===== src/rtl/dispenser_rolhas_param.sv =====
// Cork dispenser controller: tracks magazine stock, times the dispense actuator,
// and counts corks during refill.
module dispenser_rolhas_param #(
  parameter int unsigned CAPACITY    = 15,
  parameter int unsigned LOW_LEVEL   = 5,
  parameter int unsigned DISP_CYCLES = 3,
  parameter int unsigned INIT_COUNT  = 0,
  parameter int unsigned CNT_W       = 4
) (
  input  logic             clk,
  input  logic             reset,
  input  logic             disp_req,
  input  logic             add_mode,
  input  logic             add_pulse,
  output logic             disp,
  output logic             add_rolha,
  output logic             disp_ack,
  output logic             err_empty,
  output logic [CNT_W-1:0] count,
  output logic             low,
  output logic             empty,
  output logic             full
);

  // state  | meaning
  // S_IDLE | waiting; refill has priority over a dispense request
  // S_DISP | actuator on, timer counting down to zero
  // S_DONE | one-cycle acknowledge after the cork left
  // S_ADD  | refill gate open, counting inserted corks
  typedef enum logic [1:0] {
    S_IDLE = 2'd0,
    S_DISP = 2'd1,
    S_DONE = 2'd2,
    S_ADD  = 2'd3
  } state_t;

  localparam int unsigned TMR_W = (DISP_CYCLES > 1) ? $clog2(DISP_CYCLES) : 1;

  localparam logic [CNT_W-1:0] CAP_C   = CNT_W'(CAPACITY);
  localparam logic [CNT_W-1:0] LOW_C   = CNT_W'(LOW_LEVEL);
  localparam logic [CNT_W-1:0] INIT_C  = CNT_W'(INIT_COUNT);
  localparam logic [CNT_W-1:0] CNT_ONE = CNT_W'(1);
  localparam logic [TMR_W-1:0] TMR_LD  = TMR_W'(DISP_CYCLES - 1);
  localparam logic [TMR_W-1:0] TMR_ONE = TMR_W'(1);

  state_t           state_q, state_d;
  logic [TMR_W-1:0] timer_q, timer_d;
  logic [CNT_W-1:0] count_q, count_d;
  logic             add_pulse_q;
  logic             disp_q, ack_q, add_q;
  logic             pulse_edge;

  assign pulse_edge = add_pulse & ~add_pulse_q;

  assign empty = (count_q == '0);
  assign full  = (count_q == CAP_C);
  assign low   = (count_q <= LOW_C);
  assign count = count_q;

  always_comb begin
    state_d = state_q;
    timer_d = timer_q;
    count_d = count_q;
    case (state_q)
      S_IDLE: begin
        if (add_mode) begin
          state_d = S_ADD;
        end else if (disp_req && !empty) begin
          state_d = S_DISP;
          timer_d = TMR_LD;
        end
      end
      S_DISP: begin
        if (timer_q == '0) begin
          state_d = S_DONE;
          if (!empty) count_d = count_q - CNT_ONE;
        end else begin
          timer_d = timer_q - TMR_ONE;
        end
      end
      S_DONE: state_d = S_IDLE;
      S_ADD: begin
        // an edge in the cycle add_mode drops is still counted
        if (pulse_edge && !full) count_d = count_q + CNT_ONE;
        if (!add_mode) state_d = S_IDLE;
      end
      default: state_d = S_IDLE;
    endcase
  end

  always_ff @(posedge clk) begin
    if (reset) begin
      state_q     <= S_IDLE;
      timer_q     <= '0;
      count_q     <= INIT_C;
      add_pulse_q <= 1'b0;
      disp_q      <= 1'b0;
      ack_q       <= 1'b0;
      add_q       <= 1'b0;
    end else begin
      state_q     <= state_d;
      timer_q     <= timer_d;
      count_q     <= count_d;
      add_pulse_q <= add_pulse;
      disp_q      <= (state_d == S_DISP);
      ack_q       <= (state_d == S_DONE);
      add_q       <= (state_d == S_ADD);
    end
  end

  assign disp      = disp_q;
  assign disp_ack  = ack_q;
  assign add_rolha = add_q & ~full;
  assign err_empty = (state_q == S_IDLE) & disp_req & ~add_mode & empty;

endmodule


===== config.mk =====
export PLATFORM = ihp-sg13g2
export DESIGN_NAME = dispenser_rolhas_param
export DESIGN_NICKNAME = d
export VERILOG_FILES = /design/src/rtl/dispenser_rolhas_param.sv
export SDC_FILE = /design/constraint.sdc
export NUM_CORES = 1
export LEC_CHECK = 0
export BUFFER_PORTS_ARGS = -buffer_cell sg13g2_buf_2
export CAP_MARGIN = 5
export CORE_AREA = 18 18 81 84
export DETAILED_ROUTE_END_ITERATION = 8
export DIE_AREA = 0 0 99 102
export GPL_TIMING_DRIVEN = 0
export REMOVE_ABC_BUFFERS = 1
export SLEW_MARGIN = 20
export SYNTH_ARGS = -nofsm -noshare
export SYNTH_HDL_FRONTEND = slang
export SYNTH_SLANG_ARGS = --single-unit

===== constraint.sdc =====
create_clock -name clk -period 1.3 [get_ports clk]
set_input_delay 0.065 -clock clk [delete_from_list [all_inputs] [get_ports clk]]
set_output_delay 0.065 -clock clk [all_outputs]
set_load 0.02 [all_outputs]

Word-level counts from Yosys, hierarchy flattened
Index checks and enable logic that the tools add are counted.

storage, ports and cells
  logic and storage cells = 56
  register bits = 12
  output and inout bits = 11
  input port bits = 5

operators by class
  equality and inequality tests = 13
  $add $sub $neg = 3
  mux-type cells = 13
  bitwise gates (word level) = 8
  reductions and logical operators = 11
  $lt $le $gt $ge = 1

operator list
  cell                   number
  $mux W2                7
  $mux W4                3
  $ne A2 B2 Y1 const B   6
  $eq A2 B2 Y1 const B   4
  $pmux W2 S4            1
  $pmux W4 S2            1
  $reduce_and A4 Y1      2
  $and A1 B1 Y1          5
  $add A4 B1 Y4 const B  1
  $eq A2 B1 Y1 const B   2
  $eq A4 B4 Y1 const B   1
  $le A4 B3 Y1 const B   1
  $logic_not A2 Y1       2
  $logic_not A4 Y1       1
  $pmux W2 S2            1
  $reduce_bool A2 Y1     2
  $sub A4 B1 Y4 const B  1
  $not A1 Y1             3
  $logic_and A1 B1 Y1    2
  $logic_not A1 Y1       2
  $sub A2 B1 Y2 const B  1

Longest topological paths before layout
Gate-level depths: netlist of the first run.

  depth after elaboration = 7
  depth in mapped cells = 5
  gate-level depth less buffers = 5

Worst setup path before layout of the first run
OpenSTA, ideal clock, no wires.

  kind = register -> register
  start = register count_q[1], in the netlist count[1]
  end = register count_q[2], in the netlist count[2]
  data required time = 1.178 ns
  clock period less this slack = 1.045 ns
  cell stages (with the launch flop) = 5
  slack = 0.255 ns
  arrival = 0.923 ns
  path buffers = 0
  setup time = 0.122 ns
  path through = dfrbpq_1 > and4_2 > or4_1 > a22oi_1 > mux2_1

on the way
  cells in the longest elaborated chain, start to end = 5
  elaborated cells on any way between the ends = 13
  those cells by class = add/sub (2); eq/ne (3); mux (4); reduce/logical (4)

RTL lines
  what                                line  source
  start, declared                     48    logic [CNT_W-1:0] count_q, count_d;
  start signal, assigned              103   count_q <= count_d;
  $eq A4 B4 Y1                        56    assign full = (count_q == CAP_C);
  named net full                      22    output logic full
  $logic_not A1 Y1                    84    if (pulse_edge && !full) count_d = count_q + CNT_ONE;
  $logic_and A1 B1 Y1                 84
  $ne A2 B2 Y1 (no source line)       -
  $reduce_and A4 Y1 (no source line)  -

The timed path passes the listed nets, and every way through them passes these cells. The select of a mux whose other input is x is not followed.
A chain may end at the register's enable or synchronous reset.

Final worst setup path of the first run
  start = register count_q[1], in the netlist count[1]
  end = register count_q[3], in the netlist count[3]

on the way
  cells in the longest elaborated chain, start to end = 5
  elaborated cells on any way between the ends = 13
  those cells by class = add/sub (2); eq/ne (3); mux (4); reduce/logical (4)

RTL lines
  what
  branches (longest 5 deep; another with $sub A4 B1 Y4)

Parallel ways; which one is timed is not known. The select of a mux whose other input is x is not followed.

==> results of run 1 <==
## power by group through the flow
stage	registers (mW)	logic, mW	clock network [mW]
2_1_floorplan	0.584	0.107	0
3_3_place_gp	0.581	0.164	0
3_5_place_dp	0.574	0.179	0
4_1_cts	0.563	0.179	0.128
5_1_grt	0.565	0.195	0.150
6_report	0.564	0.179	0.120
## how the worst max path moves through the flow
stage          cells past startpoint       start    endpoint
6_report                           5    count[1]    count[3]
5_1_grt                            5  state_q[0]    count[3]
4_1_cts                            6    count[1]  timer_q[1]
3_5_place_dp                       5    count[1]    count[3]
3_3_place_gp                       5    count[1]  timer_q[1]
2_1_floorplan                      4    count[1]    count[2]
## stage by stage
step	power, mW	instance area [µm²]	hold WS, ns
finish	0.8634	1473	0.04852
global route	0.9104	1473	0.02846
CTS	0.8709	1473	0.04116
detailed placement	0.7524	1446	0.2344
global placement	0.7449	1417	0.2304
floorplan	0.6908	1281	0.1178
## layout make-up
cell class,instances,area [µm²],share of cell area [%]
clock buffers,3,27.22,1.847
inverters,7,38.10,2.586
multi-input cells,55,567.9,38.55
flip-flops and latches,12,587.9,39.90
tie cells,12,87.09,5.911
repair buffers,19,165.1,11.21
## routing by layer
metal / up-vias / routed length (µm) / GRT usage, %
Metal5: - / 0 / 0
Metal4: 0 / 40 / 0
Metal3: 14 / 868 / 4.608
Metal2: 257 / 1141 / 8.369
Metal1: 326 / - / -
## registers in the layout, summed over array words and instances (netlist names)
name,cells
add_q,1
count,4
state_q,2
add_pulse_q,1
disp,1
disp_ack,1
timer_q,2
## worst min-delay path: stages
cell and delay [ns]:
buf_2 0.06, inv_1 0.04, nor2_1 0.03
## logic make-up after synthesis
kind of cell           share of synthesized area [%]
buffers and inverters                          3.754
flip-flops                                     48.65
other                                         0.6007
AND/OR/NAND/NOR                                31.08
XOR/XNOR                                       1.201
multiplexers                                   4.505
AO/OA/AOI/OAI                                  10.20
## placed cells by master (no fill, tap or decap), drive strengths merged, types with 3 or more instances in the layout
master,instances
a21oi,3
a22oi,3
buf,22
dfrbpq,12
inv,7
mux2,3
nor2,9
nor2b,9
o21ai,4
or2,3
or4,3
tiehi,12
==> flow_summary.toml, run 1 <==
[outcome]
status = "finished, final reports clean"

[critical_path]
max_stage_delay_ns = 0.21
startpoint_type = "flop"
crit_chain = "buf_1, or4_1, nand3b_1, a22oi_1, mux2_1"
rrSetupSlack_ns = 0.14
regToRegEndpoint = "count[3]"
critical_path.slowest_cell = "dfrbpq_1"
reg2reg_from = "count[1]"
critical_path.max_fanout = 8
crit_family = "simple AND/OR/NAND/NOR gates"
rr_worst_depth = 5
critical_path_class = "reg -> reg"
critPathBufInv = 1
crit_arrival_ns = 1.23
crit_path_end_kind = "flop"
worstPathRequired_ns = 1.36

[sta]
rsz0062_at_grt = "no"
fmax_mhz = 860.5
finalCritPeriodShare_pct = 89.40
final-hold-violation-count = 0
timing.slew.headroom_pct = 91.44
setup_tns_ns = 0
slew_violations = 0
setup_violations = 0
worst_pin_slew_ns = 0.2146
setup_ws_ns = 0.1379
worst_clock_skew_ns = 0.001950
drv_fanout = 0
fin_crit_ns = 1.162

[cells_and_area]
stdcell_count = 108
n_antenna_cell = 0
layout-drive-gt1-share_pct = 17.59
utilization_pct = 36.74
nets = 115
fillers = 274
syn2layout_area_growth_pct = 21.92

[clock_network]
post-cts-setup-buffer-count = 0
clk_latency_ns = 0.17
cts_tree = "done"
cts_sinks = 12
path_clk_slew_ns = 0.07
cts-htree-levels = 1
clockBufferDepth = 2
cts_buffers = 3
cts_resized = 0
cts_hold_buffers = 0
root_buffer = "buf_2"

[synth]
synth_top_cell_by_area = "dfrbpq_1"
yosysSeqAreaShare_pct = 48.65
synth_top_area_share_pct = 48.65
ys_warn_count = 1
synthesis.area_um2 = 1208
ys_seq_elements = 12
yosysMostFrequentCell = "dfrbpq_1"
synth-main-ff-cell = "dfrbpq_1"
synthDistinctLibCells = 25
syn_area_per_cell_um2 = 15.90
synthTopCellsByArea = "dfrbpq_1, nor2b_1, nor2_1"
syn_inst = 76
synth_common_cells = "dfrbpq_1, nor2_1, nor2b_1"

[die]
die_x_um = 99
coreArea_um2 = 4010
ios = 16
start_util_pct = 30.14
fp-row-count = 17
taps = 0
die_height_um = 102
die-area_um2 = 10100

[power_and_ir_drop]
intPower_uw = 669.8
pwr-share-clk_pct = 13.9
ir_drop_mv = 2.476
p_comb_share_pct = 20.7
p_leak_nw = 161.3
pwr-share-seq_pct = 65.4
p_sw_uw = 193.4
p_sw_share_pct = 22.40
p_per_area_nw_per_um2 = 586.0

[placement]
dp_hpwl_um = 1654
dpl_worst_slack_ns = 0.1612
globalplace.congestion = 0.4355
portBuffers = 15
dp_cells = 105

[grt]
grt_pass1_wl_um = 3412
grt_pass1_vias = 545
antenna_found_initial = 0
grt_max_degree = 9
grt-ovfl-total = 0
track_usage_pct = 3.150

[routing]
drc = 0
avgViaCountPerCell = 5.528
antenna_left = 0
drt_pass1_iterations = 4
drt_iter0_markers = 38
drt-total-wl_um = 2050
num_vias = 597
wl_per_cell_um = 18.98

[min_path]
hold_start = "add_pulse"
hold-path-cell-count = 3
hold_end = "add_pulse_q"
min_path_type = "in -> reg"

[job]
cap_violations = 0
No activity file was read; power rests on OpenSTA's default activity.
==> run 2, diff against run 1 <==
--- a/config.mk
+++ b/config.mk
@@ -16,3 +16,4 @@
 export SYNTH_ARGS = -nofsm -noshare
 export SYNTH_HDL_FRONTEND = slang
 export SYNTH_SLANG_ARGS = --single-unit
+export TNS_END_PERCENT = 20
==> constraint.sdc (replaced) <==
create_clock -name clk -period 1.3 [get_ports clk]
set_input_delay 0.26 -clock clk [delete_from_list [all_inputs] [get_ports clk]]
set_output_delay 0.26 -clock clk [all_outputs]
set_load 0.02 [all_outputs]
==> run 2 against run 1 <==
Die area unchanged; sequential power hardly changed; critical path depth fell by 1; sequential share of layout area is 0.34 points lower; register-to-register slack better by 0.02 ns; critical path type is now reg -> out; critical endpoint is now err_empty.
==> flow_summary.toml, run 2 (synthesis gave the netlist of run 1 again) <==
[outcome]
status = "finished, final reports clean"

[clock_network]
root_buffer = "buf_2"
post-cts-setup-buffer-count = 0
cts_sinks = 12
cts_tree = "done"
cts_buffers = 3
clk_latency_ns = 0.17
cts_hold_buffers = 0
path_clk_slew_ns = 0.07
clockBufferDepth = 2
cts-htree-levels = 1

[sta]
slew_violations = 0
final-hold-violation-count = 0
fin_crit_ns = 1.223
timing.slew.headroom_pct = 91.36
worst_clock_skew_ns = 0.002444
drv_fanout = 0
fmax_mhz = 817.9
rsz0062_at_grt = "no"
worst_pin_slew_ns = 0.2166
setup_tns_ns = 0
fin_hold_ws_ns = 0.2437
setup_violations = 0
finalCritPeriodShare_pct = 94.04

[grt]
grtUsagemetal2_pct = 8.510
antenna_found_initial = 0
grt_pass1_wl_um = 3441
grt_most_used_layer = "Metal2"
track_usage_pct = 3.171
grt_max_degree = 9
grt-ovfl-total = 0
metal4_usage_pct = 0
grt_pass1_vias = 546
metal3_usage_pct = 4.571

[routing]
drt-total-wl_um = 2085
antenna_left = 0
drt_iter0_markers = 30
wl_per_cell_um = 19.31
drc = 0
avgViaCountPerCell = 5.370
drt_pass1_iterations = 4
num_vias = 580

[critical_path]
crit_path_end_kind = "output pin"
crit_arrival_ns = 0.96
max_stage_delay_ns = 0.22
crit_chain = "buf_2, or4_1, nor4_2, buf_2"
critPathBufInv = 2
worstPathRequired_ns = 1.04
critical_path.slowest_cell = "or4_1"
critical_path_class = "reg -> out"
critical_path.max_fanout = 8
rrSetupSlack_ns = 0.16
crit_family = "simple AND/OR/NAND/NOR gates"
cpMostUsedCell = "buf_2"
startpoint_type = "flop"

[die]
taps = 0
fp-row-count = 17
start_util_pct = 30.14
coreArea_um2 = 4010
die_height_um = 102
die-area_um2 = 10100
ios = 16
die_x_um = 99

[cells_and_area]
seqCellArea_um2 = 587.9
utilization_pct = 37.06
final_common_cell = "buf_2"
final_cell_mix = "buf_2, dfrbpq_1, tiehi, nor2b_1, nor2_1"
fin_area_um2 = 1486
fillers = 273
multiInputGateArea_um2 = 578.8
largest_reg_flops = 4
n_antenna_cell = 0
layout-drive-gt1-share_pct = 19.44
syn2layout_area_growth_pct = 22.97
nets = 115

[placement]
place_area_um2 = 1446
globalplace.congestion = 0.4355
portBuffers = 15
dp_hpwl_um = 1654

[power_and_ir_drop]
p_leak_nw = 160.7
power.total_uw = 867.3
p_per_area_nw_per_um2 = 583.6
ir_drop_mv = 2.159

[min_path]
min_path_type = "in -> reg"

[job]
cap_violations = 0
## run 2: cell types whose count changed in the layout (fill, tap and decap cells not counted)
| cell | change |
|---|---|
| nor4_2 | +1 |
| nor4_1 | -1 |
| buf_2 | +1 |
| buf_1 | -1 |
## run 2: final timing paths
kind	cells after the start	endpoint	startpoint
hold reg to reg	1	disp_ack	timer_q[1]
setup reg to reg	5	count[3]	state_q[0]
setup / recovery	4	err_empty	count[1]
hold / removal	3	add_pulse_q	add_pulse
## run 2: layout make-up
cell class,count,share of cell area [%]
Sequential cell,12,39.56
Multi-Input combinational cell,55,38.95
Clock buffer,3,1.832
Tie cell,12,5.861
Inverter,7,2.564
Timing Repair Buffer,19,11.23
## run 2: report_power, final
group	switching, mW	internal (mW)	total [mW]
clock network	0.0732	0.0462	0.120
registers	0.0225	0.543	0.565
logic	0.0999	0.0823	0.182
total	0.196	0.672	0.867
## run 2: per-stage QoR
| step | worst slack [ns] | instances |
|---|---|---|
| 4_1_cts | 0.01179 | 108 |
| 3_5_place_dp | 0.1612 | 105 |
| 3_3_place_gp | 0.2262 | 101 |
| 6_report | 0.07742 | 108 |
| 2_1_floorplan | 0.2043 | 86 |
| 5_1_grt | 0.01077 | 108 |
## run 2: tightest hold or removal path: cells and delay by family
kind / cells / cell delay [ns]
buf+inv: 2 / 0.10
simple gates: 1 / 0.03
## run 2: timing repair
action / in CTS / in global routing
setup endpoints to repair: 1 / 1
pin swaps: 0 / 1
resized for setup: 2 / 0
## run 2: metal layers
metal | vias up | share of wire [%] | routed length [µm]
Metal1 | 326 | - | -
Metal2 | 245 | 57 | 1187
Metal3 | 9 | 41 | 854
Metal4 | 0 | 2.1 | 43
Metal5 | - | 0 | 0
==> run 3, diff against run 2 <==
--- a/config.mk
+++ b/config.mk
@@ -8,11 +8,12 @@
 export BUFFER_PORTS_ARGS = -buffer_cell sg13g2_buf_2
 export CAP_MARGIN = 5
 export CORE_AREA = 18 18 81 84
+export CTS_CLUSTER_DIAMETER = 80
 export DETAILED_ROUTE_END_ITERATION = 8
 export DIE_AREA = 0 0 99 102
 export GPL_TIMING_DRIVEN = 0
+export RECOVER_POWER = 100
 export REMOVE_ABC_BUFFERS = 1
-export SLEW_MARGIN = 20
 export SYNTH_ARGS = -nofsm -noshare
 export SYNTH_HDL_FRONTEND = slang
 export SYNTH_SLANG_ARGS = --single-unit
==> run 3 against run 2 <==
Power fell by 0.81%; critical endpoint unchanged; critical path type unchanged; setup slack better by 0.0022 ns; die area did not move; maximum frequency rose by 0.18%; routed wire length is 0.91% lower; sequential power hardly changed.
==> flow_summary.toml, run 3 (synthesis gave the netlist of run 1 again) <==
[power_and_ir_drop]
p_per_area_nw_per_um2 = 586.1
p_leak_nw = 160.7
p_comb_share_pct = 20.4
p_sw_uw = 194.9
power.total_uw = 860.3
pwr-share-clk_pct = 13.9
intPower_uw = 665.2
ir_drop_mv = 1.959
pwr-share-seq_pct = 65.7
p_sw_share_pct = 22.66

[routing]
drc = 0
drt-total-wl_um = 2066
antenna_left = 0
num_vias = 582
wl_metal3_um = 856
drt_pass1_iterations = 4
wl_metal2_um = 1168
wl_per_cell_um = 19.13
highest_layer = "Metal4"
avgViaCountPerCell = 5.389
dr_wl_metal4_um = 40
drt_iter0_markers = 31

[grt]
track_usage_pct = 3.171
grt-ovfl-total = 0
grt_pass1_vias = 546
antenna_found_initial = 0
grt_pass1_wl_um = 3441
grt_max_degree = 9

[critical_path]
critical_path.max_fanout = 8
crit_arrival_ns = 0.96
crit_path_end_kind = "output pin"
crit_chain = "buf_2, or4_1, nor4_2, buf_2"
rr_worst_depth = 5
max_stage_delay_ns = 0.21
worstPathRequired_ns = 1.04
crit_path_start = "count[1]"
regToRegEndpoint = "count[3]"
rrSetupSlack_ns = 0.16
crit_family = "simple AND/OR/NAND/NOR gates"
startpoint_type = "flop"
cpMostUsedCell = "buf_2"
critical_path_class = "reg -> out"
critPathBufInv = 2
reg2reg_from = "state_q[0]"
critical_path.slowest_cell = "or4_1"

[min_path]
hold-path-cell-count = 3
min_path_type = "in -> reg"
hold_end = "add_pulse_q"
hold_start = "add_pulse"

[cells_and_area]
largest_reg_flops = 4
final_common_cell = "buf_1"
final_cell_mix = "buf_1, dfrbpq_1, tiehi"
layout-drive-gt1-share_pct = 10.19
syn2layout_area_growth_pct = 21.47
n_antenna_cell = 0
nets = 115

[die]
die_x_um = 99
fp-row-count = 17
coreArea_um2 = 4010
ios = 16
start_util_pct = 30.14
die-area_um2 = 10100
taps = 0
die_height_um = 102

[clock_network]
clk_latency_ns = 0.17
cts-htree-levels = 1
cts_hold_buffers = 0
cts_tree = "done"
path_clk_slew_ns = 0.07
cts_sinks = 12
clockBufferDepth = 2
root_buffer = "buf_2"
cts_buffers = 3

[sta]
rsz0062_at_grt = "no"
final-hold-violation-count = 0
drv_fanout = 0
worst_pin_slew_ns = 0.2166
setup_violations = 0
timing.slew.headroom_pct = 91.36
fin_hold_ws_ns = 0.2427
setup_tns_ns = 0
finalCritPeriodShare_pct = 93.88
fin_crit_ns = 1.220
fmax_mhz = 819.4
worst_clock_skew_ns = 0.003488
slew_violations = 0

[outcome]
status = "finished, final reports clean"

[placement]
portBuffers = 15
globalplace.congestion = 0.4355
dp_hpwl_um = 1654

[job]
cap_violations = 0
[run 3: through the flow]
stage / instances / setup slack (ns) / util, % / instance area, µm²
2_1_floorplan: 86 / 0.2043 / - / 1281
3_3_place_gp: 101 / 0.2262 / 35.34 / 1417
3_5_place_dp: 105 / 0.1612 / 36.06 / 1446
4_1_cts: 108 / 0.01179 / 37.06 / 1486
5_1_grt: 108 / 0.01078 / 36.61 / 1468
6_report: 108 / 0.07957 / 36.61 / 1468
[run 3: layout make-up]
cell class | instances | area, µm²
clock buffers | 3 | 27.22
fillers | 278 | 2542
inverters | 7 | 38.10
multi-input cells | 55 | 578.8
flip-flops and latches | 12 | 587.9
tie cells | 12 | 87.09
repair buffers | 19 | 148.8
[run 3: worst min-delay path, cell delays in order]
cell and delay, ns:
buf_2 0.06, inv_1 0.04, nor2_1 0.03
[run 3: how the worst max path moves through the flow]
stage / end / cells past startpoint
after global placement: timer_q[1] / 5
final: err_empty / 4
after CTS: err_empty / 4
after floorplan: err_empty / 2
after global routing: err_empty / 4
after detailed placement: count[3] / 5
[run 3: power by group through the flow]
stage	sequential, mW	combinational, mW	clock, mW
3_5_place_dp	0.574	0.179	0
4_1_cts	0.564	0.183	0.128
5_1_grt	0.565	0.192	0.150
6_report	0.565	0.175	0.120
3_3_place_gp	0.581	0.164	0
2_1_floorplan	0.584	0.107	0
[run 3: repair_timing]
action,CTS,global route
setup endpoints to repair,1,1
pin swaps,0,1
gates resized for setup,2,0
setup buffers,0,0
[run 3: per-layer routing]
metal,track usage (%),vias to the layer above
Metal4,0,0
Metal2,8.510,245
Metal3,4.571,11
Metal1,-,326
Metal5,0,-
